## src/rtl/pulse_len_detector_if.sv

```systemverilog
// rtl/pulse_len_detector_if.sv - bundled stimulus/result signals of the pulse-length detector
interface pulse_len_detector_if #(
    parameter int CH = 4,
    parameter int CW = 5
);
    logic [CH-1:0]    a;
    logic             mode;
    logic [CW-1:0]    lo;
    logic [CW-1:0]    hi;
    logic             clr;
    logic [CH-1:0]    s;
    logic [CH-1:0]    ovf;
    logic [CH*CW-1:0] len_o;

    modport master (
        output a, mode, lo, hi, clr,
        input  s, ovf, len_o
    );

    modport slave (
        input  a, mode, lo, hi, clr,
        output s, ovf, len_o
    );
endinterface

```

## src/rtl/pulse_len_detector.sv

```systemverilog
// rtl/pulse_len_detector.sv - multi-channel pulse-length window strobe / debouncer
module pulse_len_detector #(
    parameter int CH = 4,
    parameter int CW = 5
) (
    input  logic                 clk,
    input  logic                 rst,
    pulse_len_detector_if.slave  bus
);
    localparam logic [CW-1:0] CMAX = {CW{1'b1}};
    localparam logic [CW-1:0] ONE  = {{(CW-1){1'b0}}, 1'b1};

    typedef enum logic [1:0] {
        ST_IDLE,
        ST_RUN,
        ST_SAT
    } state_t;

    state_t        state_q [CH];
    state_t        state_d [CH];
    logic [CW-1:0] cnt_q   [CH];
    logic [CW-1:0] cnt_d   [CH];
    logic [CW-1:0] len_q   [CH];
    logic [CW-1:0] len_d   [CH];
    logic [CH-1:0] sat_q, sat_d;
    logic [CH-1:0] s_q, s_d;
    logic [CH-1:0] ovf_q, ovf_d;
    logic [CH-1:0] ovf_set;
    logic          mode_q, mode_d;
    logic          mode_chg;
    logic [CW-1:0] lo_eff;

    always_comb begin
        mode_d   = bus.mode;
        mode_chg = (bus.mode != mode_q);
        // A zero lower bound would accept nothing new: every pulse is at least one sample.
        lo_eff   = (bus.lo == '0) ? ONE : bus.lo;
        ovf_set  = '0;
        sat_d    = sat_q;
        s_d      = s_q;
        for (int i = 0; i < CH; i++) begin
            state_d[i] = state_q[i];
            cnt_d[i]   = cnt_q[i];
            len_d[i]   = len_q[i];
            if (mode_chg) begin
                state_d[i] = ST_IDLE;
                cnt_d[i]   = '0;
                sat_d[i]   = 1'b0;
                s_d[i]     = 1'b0;
            end else if (bus.a[i]) begin
                if (cnt_q[i] == CMAX) begin
                    cnt_d[i]   = cnt_q[i];
                    sat_d[i]   = 1'b1;
                    ovf_set[i] = 1'b1;
                    state_d[i] = ST_SAT;
                end else begin
                    cnt_d[i]   = cnt_q[i] + ONE;
                    state_d[i] = (cnt_d[i] == CMAX) ? ST_SAT : ST_RUN;
                end
                // Debounce level latches once the threshold is reached and holds through SAT.
                s_d[i] = mode_q ? (s_q[i] | (cnt_d[i] == lo_eff)) : 1'b0;
            end else begin
                state_d[i] = ST_IDLE;
                cnt_d[i]   = '0;
                sat_d[i]   = 1'b0;
                s_d[i]     = 1'b0;
                if (state_q[i] != ST_IDLE) begin
                    len_d[i] = cnt_q[i];
                    if (!mode_q) begin
                        s_d[i] = !sat_q[i] && (cnt_q[i] >= lo_eff) && (cnt_q[i] <= bus.hi);
                    end
                end
            end
        end
        // A new overflow wins over a simultaneous clear.
        ovf_d = ovf_set | (ovf_q & ~{CH{bus.clr}});
    end

    always_ff @(posedge clk or posedge rst) begin
        if (rst) begin
            mode_q <= 1'b0;
            sat_q  <= '0;
            s_q    <= '0;
            ovf_q  <= '0;
            for (int i = 0; i < CH; i++) begin
                state_q[i] <= ST_IDLE;
                cnt_q[i]   <= '0;
                len_q[i]   <= '0;
            end
        end else begin
            mode_q <= mode_d;
            sat_q  <= sat_d;
            s_q    <= s_d;
            ovf_q  <= ovf_d;
            for (int i = 0; i < CH; i++) begin
                state_q[i] <= state_d[i];
                cnt_q[i]   <= cnt_d[i];
                len_q[i]   <= len_d[i];
            end
        end
    end

    always_comb begin
        bus.s   = s_q;
        bus.ovf = ovf_q;
        for (int i = 0; i < CH; i++) begin
            bus.len_o[i*CW +: CW] = len_q[i];
        end
    end
endmodule

```

## src/flat_wrapper.sv

```systemverilog
// flat-port wrapper written by rule: the top's interface ports become plain ports
module pulse_len_detector_flat 
#(
    parameter int CH = 4,
    parameter int CW = 5
)
  (clk, rst, bus_a, bus_mode, bus_lo, bus_hi, bus_clr, bus_s, bus_ovf, bus_len_o);
  pulse_len_detector_if #(.CH(CH), .CW(CW)) bus_i ();
  input  logic clk;
  input  logic rst;
  input wire logic [$bits(bus_i.a)-1:0] bus_a;
  input wire logic [$bits(bus_i.mode)-1:0] bus_mode;
  input wire logic [$bits(bus_i.lo)-1:0] bus_lo;
  input wire logic [$bits(bus_i.hi)-1:0] bus_hi;
  input wire logic [$bits(bus_i.clr)-1:0] bus_clr;
  output wire logic [$bits(bus_i.s)-1:0] bus_s;
  output wire logic [$bits(bus_i.ovf)-1:0] bus_ovf;
  output wire logic [$bits(bus_i.len_o)-1:0] bus_len_o;
  assign bus_i.a = bus_a;
  assign bus_i.mode = bus_mode;
  assign bus_i.lo = bus_lo;
  assign bus_i.hi = bus_hi;
  assign bus_i.clr = bus_clr;
  assign bus_s = bus_i.s;
  assign bus_ovf = bus_i.ovf;
  assign bus_len_o = bus_i.len_o;
  pulse_len_detector #(.CH(CH), .CW(CW)) u_core (.clk(clk), .rst(rst), .bus(bus_i));
endmodule
```

## config.mk

```make
export PLATFORM = asap7
export DESIGN_NAME = pulse_len_detector_flat
export DESIGN_NICKNAME = d
export VERILOG_FILES = /design/src/rtl/pulse_len_detector_if.sv /design/src/rtl/pulse_len_detector.sv /design/src/flat_wrapper.sv
export SDC_FILE = /design/constraint.sdc
export NUM_CORES = 1
export LEC_CHECK = 0
export ABC_CLOCK_PERIOD_IN_PS = 530
export BUFFER_PORTS_ARGS = -buffer_cell BUFx2_ASAP7_75t_R
export CORE_MARGIN = 2
export CORE_UTILIZATION = 35
export CORNER = TC
export DETAILED_ROUTE_END_ITERATION = 6
export GPL_ROUTABILITY_DRIVEN = 0
export PLACE_DENSITY = 0.65
export SLEW_MARGIN = 20
export SYNTH_ARGS = -nofsm -noshare
export SYNTH_HDL_FRONTEND = slang
export SYNTH_SLANG_ARGS = --single-unit
```

## constraint.sdc

```tcl
# times in ps, capacitances in fF
create_clock -name clk -period 530 [get_ports clk]
set_input_delay 106 -clock clk [delete_from_list [all_inputs] [get_ports clk]]
set_output_delay 106 -clock clk [all_outputs]
set_load 5 [all_outputs]
```

==> results of run 1 <==
==> worst max path at each step <==
stage	start	end	slack, ps	depth (start not counted)
global placement	bus_lo[1]	u_core.bus.s[2]	178	6
CTS	u_core.cnt_q[8]	u_core.bus.s[2]	206	5
finish	u_core.cnt_q[8]	u_core.bus.s[2]	204	5
floorplan	bus_lo[2]	u_core.bus.s[2]	211	6
global route	u_core.cnt_q[8]	u_core.bus.s[2]	195	5
detailed placement	bus_lo[1]	u_core.bus.s[2]	175	6
==> logic make-up after synthesis <==
kind of cell / count (synthesis) / share of synthesized area
AND/OR/NAND/NOR: 146 / 0.232
buffers and inverters: 75 / 0.0782
other: 1 / 0.000757
adder cells (fa/ha/maj): 2 / 0.00454
AO/OA/AOI/OAI: 107 / 0.231
XOR/XNOR: 19 / 0.0530
flip-flops: 61 / 0.400
==> flip-flops by register name (all words and copies together) (netlist names) <==
signal            count
u_core.cnt_q         20
u_core.bus.len_o     20
u_core.bus.s          4
u_core.sat_q          4
u_core.bus.ovf        4
u_core.mode_q         1
u_core.state_q        8
==> through the flow <==
step | instance area (um^2) | total power, mW
global placement | 63.9 | 0.239
floorplan | 60.4 | 0.213
finish | 65.1 | 0.314
CTS | 65.1 | 0.318
detailed placement | 63.9 | 0.239
global route | 65.1 | 0.327
==> synth_stat cells (all sizes together), types with 11 or more instances <==
| master | number |
|---|---|
| AO21 | 11 |
| NAND2 | 26 |
| AND3 | 17 |
| AO221 | 13 |
| BUF | 30 |
| OA211 | 16 |
| INV | 45 |
| AND2 | 20 |
| OR4 | 13 |
| NOR2 | 31 |
| DFFASRHQN | 61 |
| OA21 | 23 |
| OR3 | 20 |
| XNOR2 | 16 |
==> power groups by stage <==
| stage | clock (mW) | sequential (mW) | combinational (mW) |
|---|---|---|---|
| after detailed placement | 0 | 0.127 | 0.112 |
| final | 0.0790 | 0.124 | 0.111 |
| after floorplan | 0 | 0.123 | 0.0900 |
| after CTS | 0.0808 | 0.124 | 0.113 |
| after global routing | 0.0857 | 0.125 | 0.117 |
| after global placement | 0 | 0.127 | 0.112 |
==> routing by layer <==
layer | vias to the layer above | wire (um) | global-route usage
M7 | - | 5 | 0.00202
M6 | 2 | 1 | 0
M5 | 3 | 56 | 0.0231
M4 | 47 | 96 | 0.0200
M3 | 218 | 626 | 0.105
M2 | 2312 | 474 | 0.115
M1 | 1528 | - | -
==> layout make-up <==
| class | count | area (um^2) | share of cell area |
|---|---|---|---|
| tie | 61 | 2.67 | 0.0410 |
| sequential | 61 | 23.1 | 0.355 |
| timing repair buffer | 46 | 3.37 | 0.0518 |
| multi-input combinational | 274 | 30.1 | 0.463 |
| clock buffer | 12 | 1.14 | 0.0175 |
| tap | 92 | 2.68 | 0.0412 |
| inverter | 45 | 1.98 | 0.0305 |
==> summary.txt, run 1 <==
Outcome
  • Status: complete, no violations

Global routing
  • Total gr overflow: 0
  • Largest net degree at the start of global routing: 32
  • First-pass GRT wire length: 1940 um
  • GRT Resource Usage Total: 0.0542
  • Vias in the first global route: 3705

Floorplanning
  • Die ar.: 284 um^2
  • Die W: 16.8 um
  • Core Region: 158 um^2
  • Row Count: 46
  • Chip Height: 16.8 um
  • Initial Util: 0.365
  • Io pins: 46

Cells and area
  • Post-Layout Cell Count: 591
  • Layout Nets: 516
  • Share of cells above drive strength 1: 0.319
  • Area growth syn-to-layout: 12.6%
  • Most frequent cells in the layout: DFFASRHQNx1 (61), TIEHIx1 (61), BUFx2 (48), INVx1 (44), NOR2x1 (31)
  • Final Util: 0.411
  • Filler instances: 818
  • Antenna Cells: 0

Power and ir drop
  • Pwr dens: 4830 mW/mm^2
  • Internal: 0.196 mW
  • Sw Ratio: 0.377
  • Maximum vdd drop: 1120 uV
  • Switch Pwr: 0.118 mW
  • Logic pwr share: 0.353
  • Clock Power Share: 0.252
  • Sequential group share of total power: 0.395
  • Lkg Pwr: 41.6 nW

Clocking
  • Post-CTS Resized: 0
  • Sink Count: 61
  • Clk Tree Root Cell: BUFx4
  • CTS Hold Bufs: 0
  • Post-CTS Setup Bufs: 0
  • Total CTS buffers: 9
  • Max clock buf depth: 2
  • CTS H-tree lvls: 3
  • Clock slew at reported path FFs: 19 ps
  • CTS tree: built
  • Clk Latency, worst-skew pair: 62 ps

Timing
  • Slew headroom: 0.549
  • Final Max Slew Viols: 0
  • Final worst path period share: 0.615
  • Period minus WS final: 326 ps
  • RSZ-0062 raised after global routing: false
  • Fmax: 3.07 GHz
  • Final worst slack: 204 ps
  • Endpoints failing setup: 0
  • Slew @ Worst Pin: 144 ps
  • Final Hold Fails: 0
  • Final Skew: 3.42 ps
  • Setup TNS: 0 ps
  • Fin Hold WS: 53.6 ps

Critical path
  • CP dominant cell by count: AND5x1
  • Critical setup path kind: flop to flop
  • Worst R2R Setup Slack: 204 ps
  • Worst-path fanout max: 15
  • Worst Setup End Kind: flop
  • Worst Path Required: 575 ps
  • Crit start category: flop
  • CP max stage delay: 110 ps
  • Buf/Inv on CP: 0
  • CP Cell Sequence: OR4x2, NAND3x1, AND5x1, AND5x1, AO211x2
  • Worst-case reg-to-reg path depth: 5
  • CP top delay family: simple AND/OR/NAND/NOR gates
  • Slowest-stage cell, CP: DFFASRHQNx1
  • Critical Path AT: 371 ps
  • Worst R2R End: u_core.bus.s[2]
  • Reg2reg start: u_core.cnt_q[8]

Synth
  • Seq cells post-synth: 61
  • Netlist Area Pre-Place: 57.8 um^2
  • Cell taking the most area after synthesis: DFFASRHQNx1
  • Avg Cell Area, Syn: 0.141 um^2
  • Post-synth ARST share: 1.00
  • Top cell type's share of synthesized area: 0.400
  • Synthesized instance count: 411
  • Synth Flop Type: DFFASRHQNx1
  • Sequential share of the synthesized area: 0.400
  • Synth warnings: 1
  • Library cells used by synthesis: 39
  • Cells taking the most area after synthesis: DFFASRHQNx1 (40%), NOR2x1 (4.7%), XNOR2x2 (4.2%)

Place
  • Dpl cells: 579
  • Detail Placement HPWL: 943 um
  • Pre-CTS setup slack: 175 ps
  • Port-buffer cells: 45

Routing
  • Vias/cell: 6.95
  • First DRT Iteration DRCs: 104
  • DR DRC count: 0
  • Via count: 4110
  • Number of detailed-route iterations in the first pass: 4
  • WL per Instance: 2.13 um
  • Final wirelength: 1260 um
  • Routed Antenna Nets: 0

Worst hold path
  • Hold path start: bus_mode
  • Hold path depth: 1
  • Hold Path Sink: u_core.mode_q
  • Hold Crit Class: input port to flop

Job
  • Max Cap Violations: 0
No activity file was read; power rests on OpenSTA's default activity.
==> run 2: changes to the inputs <==
Settings changed: ABC_AREA from default to 1, ABC_CLOCK_PERIOD_IN_PS 530 to 280, PLACE_DENSITY 0.65 to 0.67.
Clock period 530 ps to 280 ps, I/O delays scaled along.
==> summary.txt, run 2 <==
Job
  • Max Cap Violations: 0 (unchanged)

Critical path
  • Worst Setup End Kind: flop (unchanged)
  • CP max stage delay: 84 ps (was 110 ps)
  • CP Cell Sequence: NOR2x2, NAND2x1, AOI21x1, NAND2x1, NAND2x1, NOR2x1, AOI21x1, OAI21x1 (was OR4x2, NAND3x1, AND5x1, AND5x1, AO211x2)
  • Worst R2R Setup Slack: 15 ps (was 204 ps)
  • Critical Path AT: 309 ps (was 371 ps)
  • Crit start category: flop (unchanged)
  • CP dominant cell by count: NAND2x1 (was AND5x1)
  • Slowest-stage cell, CP: DFFASRHQNx1 (unchanged)
  • Worst Path Required: 324 ps (was 575 ps)
  • Worst-path fanout max: 5 (was 15)
  • Critical setup path kind: flop to flop (unchanged)

Synth
  • Post-synth ARST share: 1.00 (unchanged)
  • Cells taking the most area after synthesis: DFFASRHQNx1 (40%), NOR2x1 (6.0%), NAND2x1 (5.4%) (was DFFASRHQNx1 (40%), NOR2x1 (4.7%), XNOR2x2 (4.2%))
  • Synthesized instance count: 424 (was 411)
  • Cell taking the most area after synthesis: DFFASRHQNx1 (unchanged)
  • Top post-synthesis cells by count: INVx1 (62), DFFASRHQNx1 (61), NOR2x1 (40), NAND2x1 (36), AO21x1 (28) (was DFFASRHQNx1 (61), INVx1 (45), NOR2x1 (31), NAND2x1 (26), OA21x2 (23))
  • Synth Flop Type: DFFASRHQNx1 (unchanged)
  • Avg Cell Area, Syn: 0.137 um^2 (was 0.141 um^2)
  • Sequential share of the synthesized area: 0.398 (was 0.400)
  • Most common cell in the synthesized netlist: INVx1 (was DFFASRHQNx1)
  • Synth warnings: 1 (unchanged)
  • Library cells used by synthesis: 38 (was 39)
  • Seq cells post-synth: 61 (unchanged)
  • Top cell type's share of synthesized area: 0.398 (was 0.400)
  • Netlist Area Pre-Place: 58.1 um^2 (was 57.8 um^2)

Routing
  • Via count: 4115 (was 4110)
  • DR DRC count: 0 (unchanged)
  • Vias/cell: 6.39 (was 6.95)
  • First DRT Iteration DRCs: 43 (was 104)
  • WL per Instance: 1.97 um (was 2.13 um)
  • Number of detailed-route iterations in the first pass: 4 (unchanged)
  • Routed Antenna Nets: 0 (unchanged)
  • Final wirelength: 1270 um (was 1260 um)

Place
  • Port-buffer cells: 45 (unchanged)
  • Dpl cells: 627 (was 579)
  • Detail Placement HPWL: 999 um (was 943 um)

Clocking
  • Total CTS buffers: 9 (unchanged)
  • Post-CTS Setup Bufs: 0 (unchanged)
  • Clk Latency, worst-skew pair: 63 ps (was 62 ps)
  • Max clock buf depth: 2 (unchanged)
  • CTS tree: built (unchanged)
  • Clock slew at reported path FFs: 19 ps (about the same)
  • Sink Count: 61 (unchanged)
  • Clk Tree Root Cell: BUFx4 (unchanged)
  • CTS H-tree lvls: 3 (unchanged)

Power and ir drop
  • Pwr dens: 7220 mW/mm^2 (was 4830 mW/mm^2)
  • Maximum vdd drop: 2160 uV (was 1120 uV)
  • Lkg Pwr: 47.5 nW (was 41.6 nW)

Cells and area
  • Most frequent cells in the layout: INVx1 (61), DFFASRHQNx1 (61), TIEHIx1 (61), BUFx2 (50), NOR2x1 (40) (was DFFASRHQNx1 (61), TIEHIx1 (61), BUFx2 (48), INVx1 (44), NOR2x1 (31))
  • Filler instances: 821 (was 818)
  • Layout Nets: 563 (was 516)
  • Share of cells above drive strength 1: 0.264 (was 0.319)
  • Post-Layout Cell Count: 644 (was 591)
  • Antenna Cells: 0 (unchanged)
  • Area growth syn-to-layout: 18.1% (was 12.6%)

Global routing
  • GRT Resource Usage Total: 0.0555 (was 0.0542)
  • M3 usage: 0.108 (was 0.105)
  • Top Usage Layer GRT: M2 (unchanged)
  • First-pass GRT wire length: 2000 um (was 1940 um)
  • M2 GRT Util: 0.125 (was 0.115)
  • Global Route M4 Usage: 0.0231 (was 0.0200)
  • Largest net degree at the start of global routing: 62 (was 32)
  • Vias in the first global route: 3835 (was 3705)
  • Total gr overflow: 0 (unchanged)

Timing
  • Slew @ Worst Pin: 123 ps (was 144 ps)
  • Setup TNS: 0 ps (unchanged)
  • Slew headroom: 0.617 (was 0.549)
  • Period minus WS final: 265 ps (was 326 ps)
  • Final Skew: 4.51 ps (was 3.42 ps)
  • RSZ-0062 raised after global routing: false (unchanged)
  • Final worst path period share: 0.945 (was 0.615)
  • Final Max Slew Viols: 0 (unchanged)
  • Endpoints failing setup: 0 (unchanged)
  • Final Hold Fails: 0 (unchanged)
  • Fmax: 3.78 GHz (was 3.07 GHz)

Floorplanning
  • Die W: 16.9 um (was 16.8 um)
  • Core Region: 162 um^2 (was 158 um^2)
  • Die ar.: 285 um^2 (was 284 um^2)
  • Row Count: 47 (was 46)
  • Chip Height: 16.9 um (was 16.8 um)
  • Io pins: 46 (unchanged)
  • Initial Util: 0.358 (was 0.365)

Outcome
  • Status: complete, no violations (unchanged)

Worst hold path
  • Hold Crit Class: input port to flop (unchanged)
[run 2: path summary, 6_finish.rpt]
kind | startpoint | cells after the start | end
max reg2reg | u_core.cnt_q[2] | 8 | u_core.bus.s[3]
max in group asynchronous | rst | 3 | u_core.state_q[7]
max | u_core.cnt_q[2] | 8 | u_core.bus.s[3]
min | bus_clr | 2 | u_core.bus.ovf[3]
min reg2reg | u_core.bus.ovf[2] | 1 | u_core.bus.ovf[2]
min in group asynchronous | rst | 3 | u_core.bus.len_o[12]
[run 2: worst max-delay path, delay by kind of cell (launching register included)]
kind,cells,cell delay (ps)
and+or+nand+nor,5,112
AOI/OAI and AO/OA,3,48
DFF,1,84
[run 2: layout make-up]
cell class | count | area [um^2] | area share
Multi-Input combinational cell | 273 | 29.7 | 0.433
Sequential cell | 61 | 23.1 | 0.337
Timing Repair Buffer | 66 | 5.16 | 0.0753
Inverter | 73 | 3.40 | 0.0496
Tap cell | 94 | 2.74 | 0.0400
Tie cell | 61 | 2.67 | 0.0389
Clock buffer | 16 | 1.76 | 0.0257
[run 2: kinds of logic after synthesis]
kind of cell	share of synthesized area
other	0.000753
buffers and inverters	0.0896
XOR/XNOR	0.0364
flip-flops	0.398
AND/OR/NAND/NOR	0.247
AO/OA/AOI/OAI	0.228
[run 2: where the power goes]
group / leakage [nW] / internal, mW / total (mW) / switching (mW)
sequential: 8.87 / 0.166 / 0.173 / 0.00665
combinational: 36.5 / 0.0435 / 0.124 / 0.0807
clock: 2.13 / 0.110 / 0.198 / 0.0886
[run 2: routing by layer]
layer / routed length [um] / share of wire
M3: 613 / 0.48
M6: 0 / 0
M7: 0 / 0
M4: 131 / 0.10
M2: 490 / 0.39
M5: 33 / 0.026
[run 2: through the flow]
stage,utilization,area (um^2),setup WS [ps],hold WS (ps),power (mW)
final,0.422,68.6,15.3,10.3,0.495
after global routing,0.422,68.6,6.96,5.87,0.515
after CTS,0.422,68.6,14.5,8.32,0.498
after detailed placement,0.411,66.7,17.2,58.5,0.301
after global placement,0.411,66.7,19.5,58.0,0.300
after floorplan,-,60.7,31.5,45.6,0.277
[run 2: timing repair]
action,in CTS,in global routing
endpoints found under the setup margin,0,0
hold buffers,1,0
resized for setup,0,0
endpoints found under the hold margin,1,0
==> run 3: changes to the inputs <==
Settings changed: CORE_MARGIN 2 to default.
==> summary.txt, run 3 (same netlist as run 2, synthesis figures left out) <==
Worst hold path
  • Hold Crit Class: input port to asynchronous set/reset pin (was input port to flop)

Routing
  • WL M3: 615 um (was 613 um)
  • Via count: 4083 (was 4115)
  • Number of detailed-route iterations in the first pass: 6 (was 4)
  • WL M4: 101 um (was 131 um)
  • Routed Antenna Nets: 0 (unchanged)
  • Uppermost layer routed: M5 (unchanged)
  • Vias/cell: 6.34 (was 6.39)
  • WL per Instance: 1.91 um (was 1.97 um)
  • DR DRC count: 0 (unchanged)
  • Final wirelength: 1230 um (was 1270 um)
  • First DRT Iteration DRCs: 68 (was 43)
  • WL M2: 480 um (was 490 um)

Critical path
  • Worst Path Required: 327 ps (was 324 ps)
  • Critical setup path kind: flop to flop (unchanged)
  • Worst Setup End Kind: flop (unchanged)
  • Worst-path fanout max: 6 (was 5)
  • CP Cell Sequence: INVx2, NAND2x1, OA21x2, XOR2x2, NOR3x1, AOI21x1, OAI21x1 (was NOR2x2, NAND2x1, AOI21x1, NAND2x1, NAND2x1, NOR2x1, AOI21x1, OAI21x1)
  • Crit start category: flop (unchanged)
  • Critical Path AT: 307 ps (was 309 ps)
  • CP max stage delay: 92 ps (was 84 ps)
  • Slowest-stage cell, CP: DFFASRHQNx1 (unchanged)

Clocking
  • Clk Latency, worst-skew pair: 64 ps (was 63 ps)
  • Sink Count: 61 (unchanged)
  • Post-CTS Resized: 0 (unchanged)
  • Max clock buf depth: 2 (unchanged)
  • Clk Tree Root Cell: BUFx4 (unchanged)
  • CTS tree: built (unchanged)
  • Clock slew at reported path FFs: 22 ps (was 19 ps)
  • CTS H-tree lvls: 3 (unchanged)
  • Total CTS buffers: 9 (unchanged)

Cells and area
  • Layout Nets: 563 (unchanged)
  • Most frequent cells in the layout: INVx1 (61), DFFASRHQNx1 (61), TIEHIx1 (61), BUFx2 (46), NOR2x1 (40) (was INVx1 (61), DFFASRHQNx1 (61), TIEHIx1 (61), BUFx2 (50), NOR2x1 (40))
  • Share of cells above drive strength 1: 0.264 (unchanged)
  • Area growth syn-to-layout: 18.4% (was 18.1%)
  • Antenna Cells: 0 (unchanged)
  • Filler instances: 815 (was 821)

Power and ir drop
  • Pwr dens: 7370 mW/mm^2 (was 7220 mW/mm^2)
  • Sequential group share of total power: 0.340 (was 0.348)
  • Sw Ratio: 0.371 (was 0.355)
  • Maximum vdd drop: 2450 uV (was 2160 uV)
  • Lkg Pwr: 47.7 nW (was 47.5 nW)
  • Switch Pwr: 0.188 mW (was 0.176 mW)
  • Internal: 0.319 mW (about the same)
  • Logic pwr share: 0.248 (was 0.251)
  • Clock Power Share: 0.412 (was 0.401)

Timing
  • Final Skew: 4.80 ps (was 4.51 ps)
  • Final worst path period share: 0.927 (was 0.945)
  • Period minus WS final: 260 ps (was 265 ps)
  • Setup TNS: 0 ps (unchanged)
  • Final Max Slew Viols: 0 (unchanged)
  • RSZ-0062 raised after global routing: false (unchanged)
  • Fin Hold WS: 7.19 ps (was 10.3 ps)
  • Slew @ Worst Pin: 184 ps (was 123 ps)
  • Final Hold Fails: 0 (unchanged)
  • Endpoints failing setup: 0 (unchanged)
  • Slew headroom: 0.424 (was 0.617)
  • Fmax: 3.85 GHz (was 3.78 GHz)

Floorplanning
  • Io pins: 46 (unchanged)
  • Initial Util: 0.356 (was 0.358)
  • Die W: 14.9 um (was 16.9 um)
  • Row Count: 47 (unchanged)
  • Core Region: 163 um^2 (was 162 um^2)
  • Die ar.: 221 um^2 (was 285 um^2)
  • Chip Height: 14.9 um (was 16.9 um)

Global routing
  • Largest net degree at the start of global routing: 62 (unchanged)
  • First-pass GRT wire length: 1990 um (was 2000 um)
  • Vias in the first global route: 3920 (was 3835)
  • GRT Resource Usage Total: 0.0707 (was 0.0555)
  • Total gr overflow: 0 (unchanged)

Outcome
  • Status: complete, no violations (unchanged)

Place
  • Detail Placement HPWL: 979 um (was 999 um)
  • Port-buffer cells: 45 (unchanged)

Job
  • Max Cap Violations: 0 (unchanged)
run 3: cell types whose count changed in the layout (fill, tap and decap cells not counted), sizes merged:
cell | previous run | this run
INV | 73 | 77
BUF | 82 | 78
run 3: final cells by class:
type	count	area (um^2)	share of cell area
repair buffers	66	5.28	0.0768
inverters	73	3.40	0.0494
clock buffers	12	1.53	0.0223
clock inverters	4	0.321	0.00466
multi-input cells	273	29.7	0.432
flip-flops and latches	61	23.1	0.336
tie cells	61	2.67	0.0388
well taps	94	2.74	0.0399
run 3: through the flow:
stage	utilization	std cells	instance area, um^2	power, mW	setup WS, ps
2_1_floorplan	-	484	60.7	0.277	31.5
3_3_place_gp	0.410	627	66.8	0.301	20.2
3_5_place_dp	0.410	627	66.8	0.303	20.2
4_1_cts	0.422	644	68.8	0.510	18.6
5_1_grt	0.422	644	68.8	0.526	10.8
6_report	0.422	644	68.8	0.507	20.3
run 3: final timing paths:
check | from | cells past startpoint | endpoint | slack (ps)
setup / recovery | u_core.cnt_q[16] | 7 | u_core.bus.s[0] | 20
hold / removal | rst | 3 | u_core.bus.len_o[6] | 7
setup reg to reg | u_core.cnt_q[16] | 7 | u_core.bus.s[0] | 20
hold reg to reg | u_core.bus.ovf[3] | 1 | u_core.bus.ovf[3] | 59
max in group asynchronous | rst | 3 | u_core.state_q[4] | 204
min in group clk | bus_a[1] | 2 | u_core.state_q[4] | 10
run 3: power groups by stage:
| stage | sequential [mW] | clock [mW] | combinational, mW |
|---|---|---|---|
| finish | 0.173 | 0.209 | 0.126 |
| global route | 0.173 | 0.220 | 0.132 |
| CTS | 0.173 | 0.212 | 0.126 |
| detailed placement | 0.177 | 0 | 0.125 |
| global placement | 0.177 | 0 | 0.124 |
| floorplan | 0.177 | 0 | 0.0999 |
run 3: worst max-delay path: cells and delay by family, from the launching register on:
| kind | cells | cell delay (ps) |
|---|---|---|
| DFF | 1 | 92 |
| and+or+nand+nor | 2 | 37 |
| buffers and inverters | 1 | 28 |
| AOI/OAI and AO/OA | 3 | 55 |
| xor gates and xnor gates | 1 | 29 |
run 3: per-layer routing:
metal	vias up	GRT usage
M1	1558	-
M2	2268	0.155
M3	210	0.144
M4	47	0.0256
M5	0	0.0202
M6	0	0
M7	-	0
run 3: what timing repair did:
item | CTS | global route
setup buffers | 0 | 0
hold endpoints to repair | 1 | 0
hold buffers | 1 | 0
